===== config.mk =====
export PLATFORM = asap7
export DESIGN_NAME = pipeline_hazard_ctrl
export DESIGN_NICKNAME = d
export VERILOG_FILES = /design/src/rtl/pipeline_hazard_ctrl_pkg.sv /design/src/rtl/pipeline_hazard_ctrl_raw_detect.sv /design/src/rtl/pipeline_hazard_ctrl.sv
export SDC_FILE = /design/constraint.sdc
export NUM_CORES = 1
export LEC_CHECK = 0
export BUFFER_PORTS_ARGS = -buffer_cell BUFx2_ASAP7_75t_R
export CORE_MARGIN = 1.5
export CORE_UTILIZATION = 43
export CORNER = TC
export CTS_BUF_LIST = BUFx4_ASAP7_75t_R
export DETAILED_ROUTE_END_ITERATION = 16
export PLACE_DENSITY = 0.8
export SYNTH_ARGS = -nofsm -noshare
export SYNTH_HDL_FRONTEND = slang
export SYNTH_SLANG_ARGS = --single-unit

===== constraint.sdc =====
# times in ps, capacitances in fF
create_clock -name clk -period 540 [get_ports clk]
set_input_delay 108 -clock clk [delete_from_list [all_inputs] [get_ports clk]]
set_output_delay 108 -clock clk [all_outputs]
set_load 10 [all_outputs]

===== src/rtl/pipeline_hazard_ctrl_pkg.sv =====
// Shared pipeline definitions: sequencer state encoding, register index width and the
// bubble value loaded by flushed pipeline registers.
package pipeline_hazard_ctrl_pkg;

    localparam int unsigned REG_W = 5;

    // Every pipeline register clears to this value on flush.
    localparam logic BUBBLE = 1'b0;

    typedef enum logic {
        ST_RUN      = 1'b0,
        ST_MEM_WAIT = 1'b1
    } state_e;

endpackage


===== src/rtl/pipeline_hazard_ctrl_raw_detect.sv =====
// Combinational RAW compare of one ID source register against one downstream stage.
module pipeline_hazard_ctrl_raw_detect #(
    parameter int unsigned REG_W = 5
) (
    input  logic [REG_W-1:0] src,
    input  logic             src_used,
    input  logic [REG_W-1:0] dest,
    input  logic             wb_en,
    output logic             hit
);

    // Register 0 is hard-wired, so it never carries a dependency.
    assign hit = src_used && wb_en && (src != '0) && (src == dest);

endmodule


===== src/rtl/pipeline_hazard_ctrl.sv =====
// Central stall/flush sequencer for the 5-stage pipeline, with saturating stall and
// flush performance counters.
module pipeline_hazard_ctrl #(
    parameter int unsigned REG_W = pipeline_hazard_ctrl_pkg::REG_W,
    parameter int unsigned CNT_W = 16
) (
    input  logic             clk,
    input  logic             rst,
    input  logic [REG_W-1:0] src1_id,
    input  logic [REG_W-1:0] src2_id,
    input  logic             two_src_id,
    input  logic             fwd_en,
    input  logic [REG_W-1:0] exe_dest,
    input  logic             exe_wb_en,
    input  logic             exe_mem_r_en,
    input  logic [REG_W-1:0] mem_dest,
    input  logic             mem_wb_en,
    input  logic             br_taken,
    input  logic             mem_req,
    input  logic             mem_ready,
    output logic             pc_hold,
    output logic             if2id_hold,
    output logic             id2exe_hold,
    output logic             exe2mem_hold,
    output logic             if2id_flush,
    output logic             id2exe_flush,
    output logic             mem2wb_flush,
    output logic             state,
    output logic [CNT_W-1:0] stall_cycles,
    output logic [CNT_W-1:0] flush_events
);
    import pipeline_hazard_ctrl_pkg::*;

    state_e           state_q, state_d;
    logic [CNT_W-1:0] stall_q, stall_d;
    logic [CNT_W-1:0] flush_q, flush_d;

    logic hit1_exe, hit2_exe, hit1_mem, hit2_mem;
    logic data_hazard, mem_wait;

    pipeline_hazard_ctrl_raw_detect #(.REG_W(REG_W)) u_raw_s1_exe (
        .src(src1_id), .src_used(1'b1), .dest(exe_dest), .wb_en(exe_wb_en), .hit(hit1_exe)
    );
    pipeline_hazard_ctrl_raw_detect #(.REG_W(REG_W)) u_raw_s2_exe (
        .src(src2_id), .src_used(two_src_id), .dest(exe_dest), .wb_en(exe_wb_en),
        .hit(hit2_exe)
    );
    pipeline_hazard_ctrl_raw_detect #(.REG_W(REG_W)) u_raw_s1_mem (
        .src(src1_id), .src_used(1'b1), .dest(mem_dest), .wb_en(mem_wb_en), .hit(hit1_mem)
    );
    pipeline_hazard_ctrl_raw_detect #(.REG_W(REG_W)) u_raw_s2_mem (
        .src(src2_id), .src_used(two_src_id), .dest(mem_dest), .wb_en(mem_wb_en),
        .hit(hit2_mem)
    );

    always_comb begin
        // With forwarding only a load in EXE cannot be bypassed in time.
        if (fwd_en) begin
            data_hazard = exe_mem_r_en && (hit1_exe || hit2_exe);
        end else begin
            data_hazard = hit1_exe || hit2_exe || hit1_mem || hit2_mem;
        end

        mem_wait = (state_q == ST_RUN) ? (mem_req && !mem_ready) : !mem_ready;
        state_d  = mem_wait ? ST_MEM_WAIT : ST_RUN;

        pc_hold      = 1'b0;
        if2id_hold   = 1'b0;
        id2exe_hold  = 1'b0;
        exe2mem_hold = 1'b0;
        if2id_flush  = 1'b0;
        id2exe_flush = 1'b0;
        mem2wb_flush = 1'b0;

        // Outputs are forced low while reset is asserted, regardless of inputs.
        if (rst) begin
            state_d = ST_RUN;
        end else if (mem_wait) begin
            pc_hold      = 1'b1;
            if2id_hold   = 1'b1;
            id2exe_hold  = 1'b1;
            exe2mem_hold = 1'b1;
            mem2wb_flush = 1'b1;
        end else if (br_taken) begin
            if2id_flush  = 1'b1;
            id2exe_flush = 1'b1;
        end else if (data_hazard) begin
            pc_hold      = 1'b1;
            if2id_hold   = 1'b1;
            id2exe_flush = 1'b1;
        end

        stall_d = (pc_hold && (stall_q != '1)) ? stall_q + 1'b1 : stall_q;
        flush_d = (if2id_flush && (flush_q != '1)) ? flush_q + 1'b1 : flush_q;
    end

    always_ff @(posedge clk or posedge rst) begin
        if (rst) begin
            state_q <= ST_RUN;
            stall_q <= '0;
            flush_q <= '0;
        end else begin
            state_q <= state_d;
            stall_q <= stall_d;
            flush_q <= flush_d;
        end
    end

    assign state        = logic'(state_q);
    assign stall_cycles = stall_q;
    assign flush_events = flush_q;

endmodule

==> results by group, run 1 <==
Clock tree
  • CTS sink cnt: 33
  • Htree depth: 2
  • Clock Pin Slew Worst Setup and Hold Paths: around 20 ps
  • CTS tree: done
  • CTS Buf Count: 5
  • # hold bufs at CTS: 0
  • # resized after CTS: 0
  • Post-CTS Setup Repair Bufs: 0
  • CTS root buf: BUFx4
  • Worst-skew pair later-pin latency: 54 ps
  • Bufs on Longest Clock Path: 2

Detailed routing
  • DRT antenna net count: 0
  • Vias/cell: about 6
  • DRC Markers: 0
  • DR iter-0 viols: 58
  • Vias: roughly 2300
  • WL/cell: 1.65 µm
  • WL final: 623 µm
  • 1st-pass router iterations: 4

Synthesis
  • Avg Inst Size Synth: between 0.1 and 0.15 µm²
  • YS warnings: 1
  • Mapped Cells: 217
  • Synth cell types: 26
  • Top-count cell post-synth: INVx1
  • Top cells by count, synth: INVx1, DFFASRHQNx1, XNOR2x2
  • Commonest register cell after synthesis: DFFASRHQNx1
  • Synth Register Bits: 33
  • Top cell type's share of synthesized area: 0.405
  • Synth top area cells: DFFASRHQNx1, XNOR2x2, INVx1, OR4x1, AOI22x1
  • Sequential area share after synthesis: 0.405
  • Yosys top cell by area: DFFASRHQNx1
  • Async set-reset flop share out of synthesis: 1.00
  • Post-synthesis instance area: approximately 30 µm²

Timing
  • Worst clock skew: about 2.9 ps
  • FMAX: 2.23 GHz
  • RSZ-0062 raised after global routing: no
  • TNS Setup: 0 ps
  • Slew HR: 0.634
  • Final hold violations: 0
  • Final min period: approximately 450 ps
  • Final setup viols: 0
  • Worst Tran Pin Value: approximately 120 ps
  • Hold WS: 61.3 ps
  • Final period util: 0.831
  • Max-slew violations: 0

Power
  • Max VDD drop: ~1.6 mV
  • Pwr per Cell Area: just under 7000 nW/µm²
  • Leak: 28.5 nW

Floorplan
  • Width of the die: around 11 µm
  • Initial Utilization: 0.453
  • Die Y: 11.5 µm
  • Site row count: 30
  • Core area: ~68 µm²
  • Die area: 132 µm²
  • Ports: 70

Hold path
  • WHS Endpoint: stall_cycles[14]
  • Hold depth: 1
  • Hold path startpoint: stall_cycles[14]
  • HP Class: reg -> reg

Placement
  • Port Buffer Count: 69
  • GP Congestion: 0.569
  • Hpwl dp: ~520 µm

GRT
  • Grt ovf: 0
  • GRT Total Usage: 0.0581
  • Vias in the first global route: 2200
  • First-pass GRT wire length: 1020 µm
  • Largest net degree at the start of global routing: 30

Critical path
  • Worst EP arrival: ~340 ps
  • Crit path kind: in -> out
  • R2R depth: 6
  • Worst path required time: 432 ps
  • RR Startpoint: stall_cycles[0]
  • FF-to-FF End: stall_cycles[5]
  • Startpoint Class: input port
  • Flop2flop setup slack: about 140 ps
  • Largest fanout on the critical path: 10
  • Critical Path End Type: output pin

Cells and area
  • Fraction of layout cells with a size suffix above 1: 0.412
  • ANT cells: 0
  • Area Growth Syn to Fin: 26.8%
  • Final Core Density: 0.574
  • Final #Nets: ~350

Run status
  • Status: finished clean

Job
  • Max Cap Violations: 0
## worst max-delay path, cell delays in order
cell and delay, ps:
BUFx2 19, OR5x1 52, AND3x1 20, AO22x1 31, AOI22x1 46, NAND2x1 20
BUFx2 40
## metal layers
layer	GRT usage	routed length (µm)	vias to the layer above
M4	0.0347	85	33
M5	0.0197	21	0
M1	-	-	886
M3	0.115	294	146
M7	0	0	-
M6	0	0	0
M2	0.115	222	1199
## stage by stage
step,power [mW],instances,cell area [µm²],worst slack (ps)
2_1_floorplan,0.196,249,32.3,76.2
3_3_place_gp,0.222,371,38.5,95.2
3_5_place_dp,0.223,371,38.5,92.5
4_1_cts,0.266,378,39.2,91.6
5_1_grt,0.273,378,39.2,81.4
6_report,0.264,378,39.2,91.3
## worst max-delay path by stage
| stage | start | end | slack [ps] | depth (start not counted) |
|---|---|---|---|---|
| after floorplan | src2_id[4] | pc_hold | 76 | 6 |
| after detailed placement | src1_id[0] | if2id_hold | 92 | 7 |
| after CTS | src1_id[0] | if2id_hold | 92 | 7 |
| after global routing | src1_id[0] | if2id_hold | 81 | 7 |
| after global placement | src1_id[0] | if2id_hold | 95 | 7 |
| final | src1_id[0] | pc_hold | 91 | 7 |
## layout make-up
class | instances | area, µm²
flip-flops and latches | 33 | 12.5
repair buffers | 70 | 5.12
tie cells | 33 | 1.44
inverters | 45 | 1.97
multi-input cells | 130 | 15.7
well taps | 60 | 1.75
clock buffers | 6 | 0.612
fillers | 399 | 29.0
clock inverters | 1 | 0.0583
## cell families (layout without fill, tap and decap cells)
family                 after synthesis  after routing  synth area share
buffers and inverters               53            122            0.0849
other                                1             33           0.00142
AO/OA/AOI/OAI                       40             40             0.158
XOR/XNOR                            35             35             0.184
AND/OR/NAND/NOR                     55             55             0.167
flip-flops                          33             33             0.405
## report_power, final
| group | switching [mW] | total (mW) | leakage [nW] | internal (mW) |
|---|---|---|---|---|
| registers | 0.0187 | 0.0977 | 5.78 | 0.0790 |
| clock network | 0.0234 | 0.0439 | 0.767 | 0.0205 |
| logic | 0.0817 | 0.123 | 21.9 | 0.0408 |
## registers in the layout, summed over array words and instances, names as in the netlist
register,flops
flush_events,16
stall_cycles,16
state,1
## layout by cell type (no fill, tap or decap)
master / count
AND2x2: 9
AND3x1: 6
AND5x1: 2
AO21x1: 7
AO22x1: 1
AO32x1: 4
AOI211x1: 1
AOI21x1: 1
AOI221x1: 2
AOI22x1: 7
BUFx2: 69
BUFx3: 1
BUFx4: 6
DFFASRHQNx1: 33
INVx1: 45
INVx2: 1
NAND2x1: 2
NOR2x1: 4
OA211x2: 7
OA21x2: 3
OAI21x1: 7
OR2x2: 5
OR3x1: 10
OR4x1: 13
OR5x1: 4
TIEHIx1: 33
XNOR2x1: 5
XNOR2x2: 30
(Power assumes the default switching activity.)
==> run 2: changes to the inputs <==
Settings changed: PLACE_DENSITY 0.8 to 0.82.
Clock period 540 ps to 374 ps, I/O delays scaled along.
==> run 2 against run 1 <==
Effect of this change:
- global-route usage increased by 0.48 points
- count of clock-buffer cells in the layout did not move
- sequential cell count did not move
- sequential share of layout area is 1.3 points lower
- first-iteration DRC count up 3.4%
- non-clock buffer count up 18
- sequential power rose by 33%
- final area up 4.2%
- utilization up 2.4 points
- largest power group unchanged
==> results by group, run 2 (synthesis results as in run 1) <==
Run status
  • Status: finished clean

Floorplan
  • Initial Utilization: 0.453 (unchanged)
  • Width of the die: 11.5 µm (unchanged)
  • Site row count: 30 (unchanged)
  • Die Y: 11.5 µm (unchanged)
  • Die area: 132 µm² (unchanged)
  • Core area: 68.2 µm² (unchanged)
  • Ports: 70 (unchanged)

Critical path
  • Startpoint Class: input port
  • Crit-path max cell delay: 51 ps (about the same)
  • Worst setup startpoint: src1_id[0]
  • FF-to-FF End: flush_events[14]
  • RR Startpoint: flush_events[2]
  • Crit path kind: in -> out
  • Largest fanout on the critical path: 3 (-7)
  • Flop2flop setup slack: 25 ps (-112 ps)
  • R2R depth: 6 (unchanged)
  • CP max-delay cell: OR5x1
  • Worst path required time: 299 ps (-133 ps)
  • Worst EP arrival: 289 ps (-52 ps)
  • Critical Path End Type: output pin
  • CP cell instances: BUFx2 -> OR5x1 -> AND3x1 -> AO22x1 -> AO32x1 -> OA211x2 -> BUFx3

Detailed routing
  • WL final: 666 µm (+6.9%)
  • Vias/cell: 5.95 (-0.67%)
  • 1st-pass router iterations: 3 (-1)
  • WL/cell: 1.68 µm (+2.0%)
  • DRC Markers: 0 (unchanged)
  • Vias: 2356 (+4.1%)
  • DR iter-0 viols: 60 (+3.4%)
  • DRT antenna net count: 0 (unchanged)

Clock tree
  • Clock Pin Slew Worst Setup and Hold Paths: 20 ps (about the same)
  • Htree depth: 2 (unchanged)
  • CTS Buf Count: 5 (unchanged)
  • Worst-skew pair later-pin latency: 54 ps (about the same)
  • CTS root buf: BUFx4
  • CTS sink cnt: 33 (unchanged)
  • # hold bufs at CTS: 0 (unchanged)
  • Bufs on Longest Clock Path: 2 (unchanged)
  • CTS tree: done

Power
  • Leak: 31.5 nW (+11%)
  • Max VDD drop: 2.40 mV (+54%)
  • Pwr Total: 0.399 mW (+51%)
  • Pwr per Cell Area: 9760 nW/µm² (+45%)

GRT
  • Vias in the first global route: 2270 (+3.2%)
  • Grt ovf: 0 (unchanged)
  • Largest net degree at the start of global routing: 22 (-27%)
  • First-pass GRT wire length: 1100 µm (+8.0%)
  • GRT Total Usage: 0.0629 (+0.00477)

Timing
  • Final worst slack: 10.5 ps (-80.8 ps)
  • Slew HR: 0.743 (+0.109)
  • Final setup viols: 0 (unchanged)
  • Final period util: 0.972
  • Max-slew violations: 0 (unchanged)
  • Final hold violations: 0 (unchanged)
  • FMAX: between 2 and 3 GHz
  • Worst clock skew: 2.88 ps (-0.0704 ps)
  • Worst Tran Pin Value: 82.3 ps (-34.9 ps)
  • RSZ-0062 raised after global routing: no
  • Final min period: 363 ps

Job
  • Max Cap Violations: 0 (unchanged)

Cells and area
  • Commonest non-fill, non-tap cells in the layout: BUFx2, INVx1, DFFASRHQNx1, TIEHIx1, XNOR2x2
  • Area Growth Syn to Fin: 32.2%
  • Final #Nets: 366 (+5.2%)
  • ANT cells: 0 (unchanged)
  • Leading cell type in the layout, fill and taps excluded: BUFx2
  • Fraction of layout cells with a size suffix above 1: 0.449 (+0.0375)

Placement
  • Port Buffer Count: 69 (unchanged)
  • Hpwl dp: 573 µm (+11%)
  • Pre-CTS setup slack: 4.33 ps (-88.2 ps)
  • GP Congestion: 0.555 (-2.4%)

Hold path
  • HP Class: in -> async
run 2: cell type report:
cell class | instances | area [µm²]
Multi-Input combinational cell | 130 | 15.8
Inverter | 45 | 1.98
Fill cell | 379 | 27.4
Clock inverter | 1 | 0.0583
Clock buffer | 6 | 0.612
Sequential cell | 33 | 12.5
Timing Repair Buffer | 88 | 6.71
Tie cell | 33 | 1.44
Tap cell | 60 | 1.75
run 2: critical path, delay by kind of cell:
kind                   cells  cell delay [ps]
AND/OR/NAND/NOR            2               71
AO/OA/AOI/OAI              3               91
buffers and inverters      2               50
run 2: report_power, final:
part | switching [mW] | internal (mW) | leakage [nW]
clock network | 0.0336 | 0.0296 | 0.767
registers | 0.0159 | 0.114 | 5.78
logic | 0.134 | 0.0721 | 25.0
total | 0.183 | 0.216 | 31.5
run 2: worst max path at each step:
stage	endpoint	slack, ps	cells past startpoint
after global placement	id2exe_flush	7	7
after CTS	id2exe_flush	4	7
final	id2exe_flush	11	7
after detailed placement	id2exe_flush	4	7
after floorplan	stall_cycles[1]	-7	6
after global routing	pc_hold	4	8
run 2: stage by stage:
stage | utilization | cell area (µm²) | cells | hold slack (ps) | setup TNS [ps]
floorplan | - | 32.4 | 249 | 59.0 | -72.7
global placement | 0.589 | 40.2 | 389 | 62.0 | 0
detailed placement | 0.589 | 40.2 | 389 | 62.7 | 0
CTS | 0.599 | 40.8 | 396 | 33.2 | 0
global route | 0.599 | 40.9 | 396 | 34.3 | 0
finish | 0.599 | 40.9 | 396 | 33.3 | 0
run 2: per-layer routing:
metal	global-route usage	wire length [µm]	vias up
M5	0.0194	23	0
M2	0.119	214	1257
M6	0	0	0
M7	0	0	-
M4	0.0347	81	38
M1	-	-	921
M3	0.133	347	140
run 2: timing repair:
item | 4_1_cts | 5_1_grt
setup buffers | 0 | 0
gates resized for setup | 0 | 1
endpoints found under the setup margin | 0 | 1
==> run 3: changes to the inputs <==
Settings changed: ABC_AREA from default to 1, PLACE_DENSITY 0.82 to 0.79.
==> run 3 against run 2 <==
Effect of this change:
- hold slack gained 20 ps
- total power grew 8.6%
- wire length grew 30%
- clock power grew 5.9%
- critical path depth shrank 1
- critical path type is now reg -> out
- clock skew grew 1.2 ps
- sequential cell count is the same
- count of clock-buffer cells in the layout is the same
- register-to-register slack gained 16 ps
- fmax grew 3.9%
- largest power group unchanged
==> results by group, run 3 <==
Clock tree
  • Clock Pin Slew Worst Setup and Hold Paths: 21 ps (about the same)
  • CTS tree: done
  • # hold bufs at CTS: 0 (unchanged)
  • CTS root buf: BUFx4
  • Bufs on Longest Clock Path: 2 (unchanged)
  • CTS sink cnt: 33 (unchanged)
  • # resized after CTS: 0 (unchanged)
  • Worst-skew pair later-pin latency: 56 ps (+2 ps)
  • Htree depth: 2 (unchanged)
  • Post-CTS Setup Repair Bufs: 0 (unchanged)
  • CTS Buf Count: 5 (unchanged)

Synthesis
  • Post-synthesis instance area: 47.6 µm² (+54%)
  • Top-count cell post-synth: INVx1
  • Synth top area cells: DFFASRHQNx1, XOR2x2, OAI21x1, NOR2x1, NAND2x1
  • Adder-cell share of the synthesized area: 0 (unchanged)
  • Mapped Cells: 349 (+61%)
  • YS warnings: 1 (unchanged)
  • Avg Inst Size Synth: 0.136 µm² (-4.2%)
  • Post-synthesis compound-gate area fraction: 0.134 (-0.0235)
  • Sequential area share after synthesis: 0.263 (-0.142)
  • Yosys top cell by area: DFFASRHQNx1
  • Async set-reset flop share out of synthesis: 1.00 (unchanged)
  • Top cells by count, synth: INVx1, NOR2x1, NAND2x1
  • Synth cell types: 30 (+15%)
  • Largest family of logic cells by synthesized area: simple AND/OR/NAND/NOR gates
  • Commonest register cell after synthesis: DFFASRHQNx1
  • Synth Register Bits: 33 (unchanged)
  • Xor-xnor portion of the synthesized cell area: 0.131 (-0.0530)
  • Simple-gate area share of the yosys netlist: 0.372 (+0.204)
  • Top cell type's share of synthesized area: 0.263 (-0.142)

Timing
  • Final setup viols: 0 (unchanged)
  • Final hold violations: 0 (unchanged)
  • RSZ-0062 raised after global routing: no
  • Slew HR: 0.659 (-0.0833)
  • FMAX: 2.86 GHz (+3.9%)
  • TNS Setup: 0 ps (unchanged)
  • Final period util: 0.936 (-0.0361)
  • Worst Tran Pin Value: 109 ps (+26.7 ps)
  • Final worst slack: 24.0 ps (+13.5 ps)
  • Final min period: 350 ps (-13.5 ps)
  • Worst clock skew: 4.06 ps (+1.18 ps)
  • Max-slew violations: 0 (unchanged)

Detailed routing
  • DRT antenna net count: 0 (unchanged)
  • WL/cell: 1.64 µm (-2.3%)
  • DRC Markers: 0 (unchanged)
  • WL final: 866 µm (+30%)
  • 1st-pass router iterations: 3 (unchanged)
  • Vias/cell: 5.87 (-1.3%)
  • DR iter-0 viols: 18 (-70%)
  • Vias: 3094 (+31%)

GRT
  • Grt ovf: 0 (unchanged)
  • Vias in the first global route: 3070 (+35%)
  • Largest net degree at the start of global routing: 34 (+55%)
  • GRT Total Usage: 0.0597 (-0.00318)
  • First-pass GRT wire length: 1430 µm (+29%)

Cells and area
  • Fill count: 563 (+49%)
  • Commonest non-fill, non-tap cells in the layout: BUFx2, INVx1, NOR2x1
  • Final Core Density: 0.518 (-0.0804)
  • Register area: 12.5 µm² (unchanged)
  • ANT cells: 0 (unchanged)
  • Fraction of layout cells with a size suffix above 1: 0.368 (-0.0813)
  • Multi-input gate area: 30.3 µm² (+92%)
  • Final #Nets: 480 (+31%)
  • Area Growth Syn to Fin: 17.0%
  • Leading cell type in the layout, fill and taps excluded: BUFx2

Critical path
  • Delay-heaviest family, CP: flip-flops
  • Crit path kind: reg -> out
  • Flop2flop setup slack: 41 ps (+16 ps)
  • Largest fanout on the critical path: 7 (+4)
  • CP cell instances: INVx2 -> OA21x2 -> NOR2x1 -> AND2x2 -> AO21x1 -> BUFx2
  • Worst EP arrival: 275 ps (-13 ps)
  • CP Buf/Inv Count: 2 (unchanged)
  • Worst path required time: 299 ps (about the same)
  • Startpoint Class: flip-flop
  • Critical Path End Type: output pin
  • CP max-delay cell: DFFASRHQNx1
  • Crit-path max cell delay: 64 ps (+13 ps)

Placement
  • Hpwl dp: 728 µm (+27%)
  • Pre-CTS setup slack: 23.5 ps (+19.2 ps)
  • Port Buffer Count: 69 (unchanged)
  • GP Congestion: 0.553 (-0.36%)

Floorplan
  • Die Y: 13.5 µm (+18%)
  • Core area: 107 µm² (+58%)
  • Initial Utilization: 0.443 (-0.00984)
  • Die area: 183 µm² (+39%)
  • Site row count: 38 (+27%)
  • Ports: 70 (unchanged)
  • Width of the die: 13.5 µm (+18%)

Run status
  • Status: finished clean

Power
  • Leak: 39.1 nW (+24%)
  • Pwr per Cell Area: 7780 nW/µm² (-20%)
  • Max VDD drop: 3.62 mV (+51%)

Hold path
  • HP Class: in -> reg

Job
  • Max Cap Violations: 0 (unchanged)
[run 3: cell types whose count changed in the layout (fill, tap and decap cells not counted), sizes merged, moves of 8 or more]
cell	delta
INV	+21
NAND3	+26
OR4	-12
AOI21	+11
NOR3	+9
XNOR2	-21
NOR2	+40
OAI21	+26
XOR2	+24
OR3	-8
NAND2	+48
BUF	-16
[run 3: worst reg2reg max path, stage delays in order (launching register included)]
cell         delay, ps
DFFASRHQNx1         88
NOR2x2              31
NAND3x2             26
NOR3x2              23
NAND3x2             28
NOR2x2              21
NAND3x2             55
NAND3x1             29
NAND2x2             15
[run 3: layer usage]
| layer | GRT usage | part of all wire | routed length (µm) | vias to the layer above |
|---|---|---|---|---|
| M3 | 0.124 | 0.50 | 433 | 129 |
| M6 | 0 | 0 | 0 | 0 |
| M7 | 0 | 0 | 0 | - |
| M2 | 0.124 | 0.38 | 327 | 1715 |
| M1 | - | - | - | 1214 |
| M4 | 0.0234 | 0.085 | 74 | 36 |
| M5 | 0.0189 | 0.036 | 31 | 0 |
[run 3: path summary, 6_finish.rpt]
| kind | startpoint | end | depth (start not counted) |
|---|---|---|---|
| max reg2reg | stall_cycles[0] | stall_cycles[6] | 8 |
| min in group asynchronous | rst | state | 3 |
| min | rst | state | 3 |
| max in group asynchronous | rst | stall_cycles[6] | 3 |
| max | state | id2exe_flush | 6 |
| min reg2reg | flush_events[14] | flush_events[14] | 1 |
[run 3: stage by stage]
step	instance area (µm²)	total power, mW	std cells	hold WS [ps]
after floorplan	49.1	0.331	381	65.1
after global placement	55.0	0.368	519	68.3
after detailed placement	55.0	0.371	519	68.6
after CTS	55.7	0.437	527	52.5
after global routing	55.7	0.449	527	52.0
final	55.7	0.433	527	52.8
[run 3: final cells by class]
class,count,area share
multi-input combinational,240,0.545
sequential,33,0.225
timing repair buffer,72,0.0950
inverter,65,0.0571
tap,76,0.0398
tie,33,0.0259
clock buffer,6,0.0110
clock inverter,2,0.00209
[run 3: power breakdown]
group          switching, mW  internal, mW  total (mW)  leakage, nW
combinational          0.162        0.0779       0.240         33.3
sequential            0.0256         0.101       0.126         4.99
clock                 0.0367        0.0302      0.0669        0.819
total                  0.225         0.209       0.433         39.1
[run 3: logic make-up (layout without fill, tap and decap cells)]
group | Yosys count | in the layout
buffers and inverters | 75 | 145
AOI/OAI and AO/OA | 56 | 56
DFF | 33 | 33
xor gates and xnor gates | 38 | 38
and+or+nand+nor | 146 | 146
other | 1 | 33
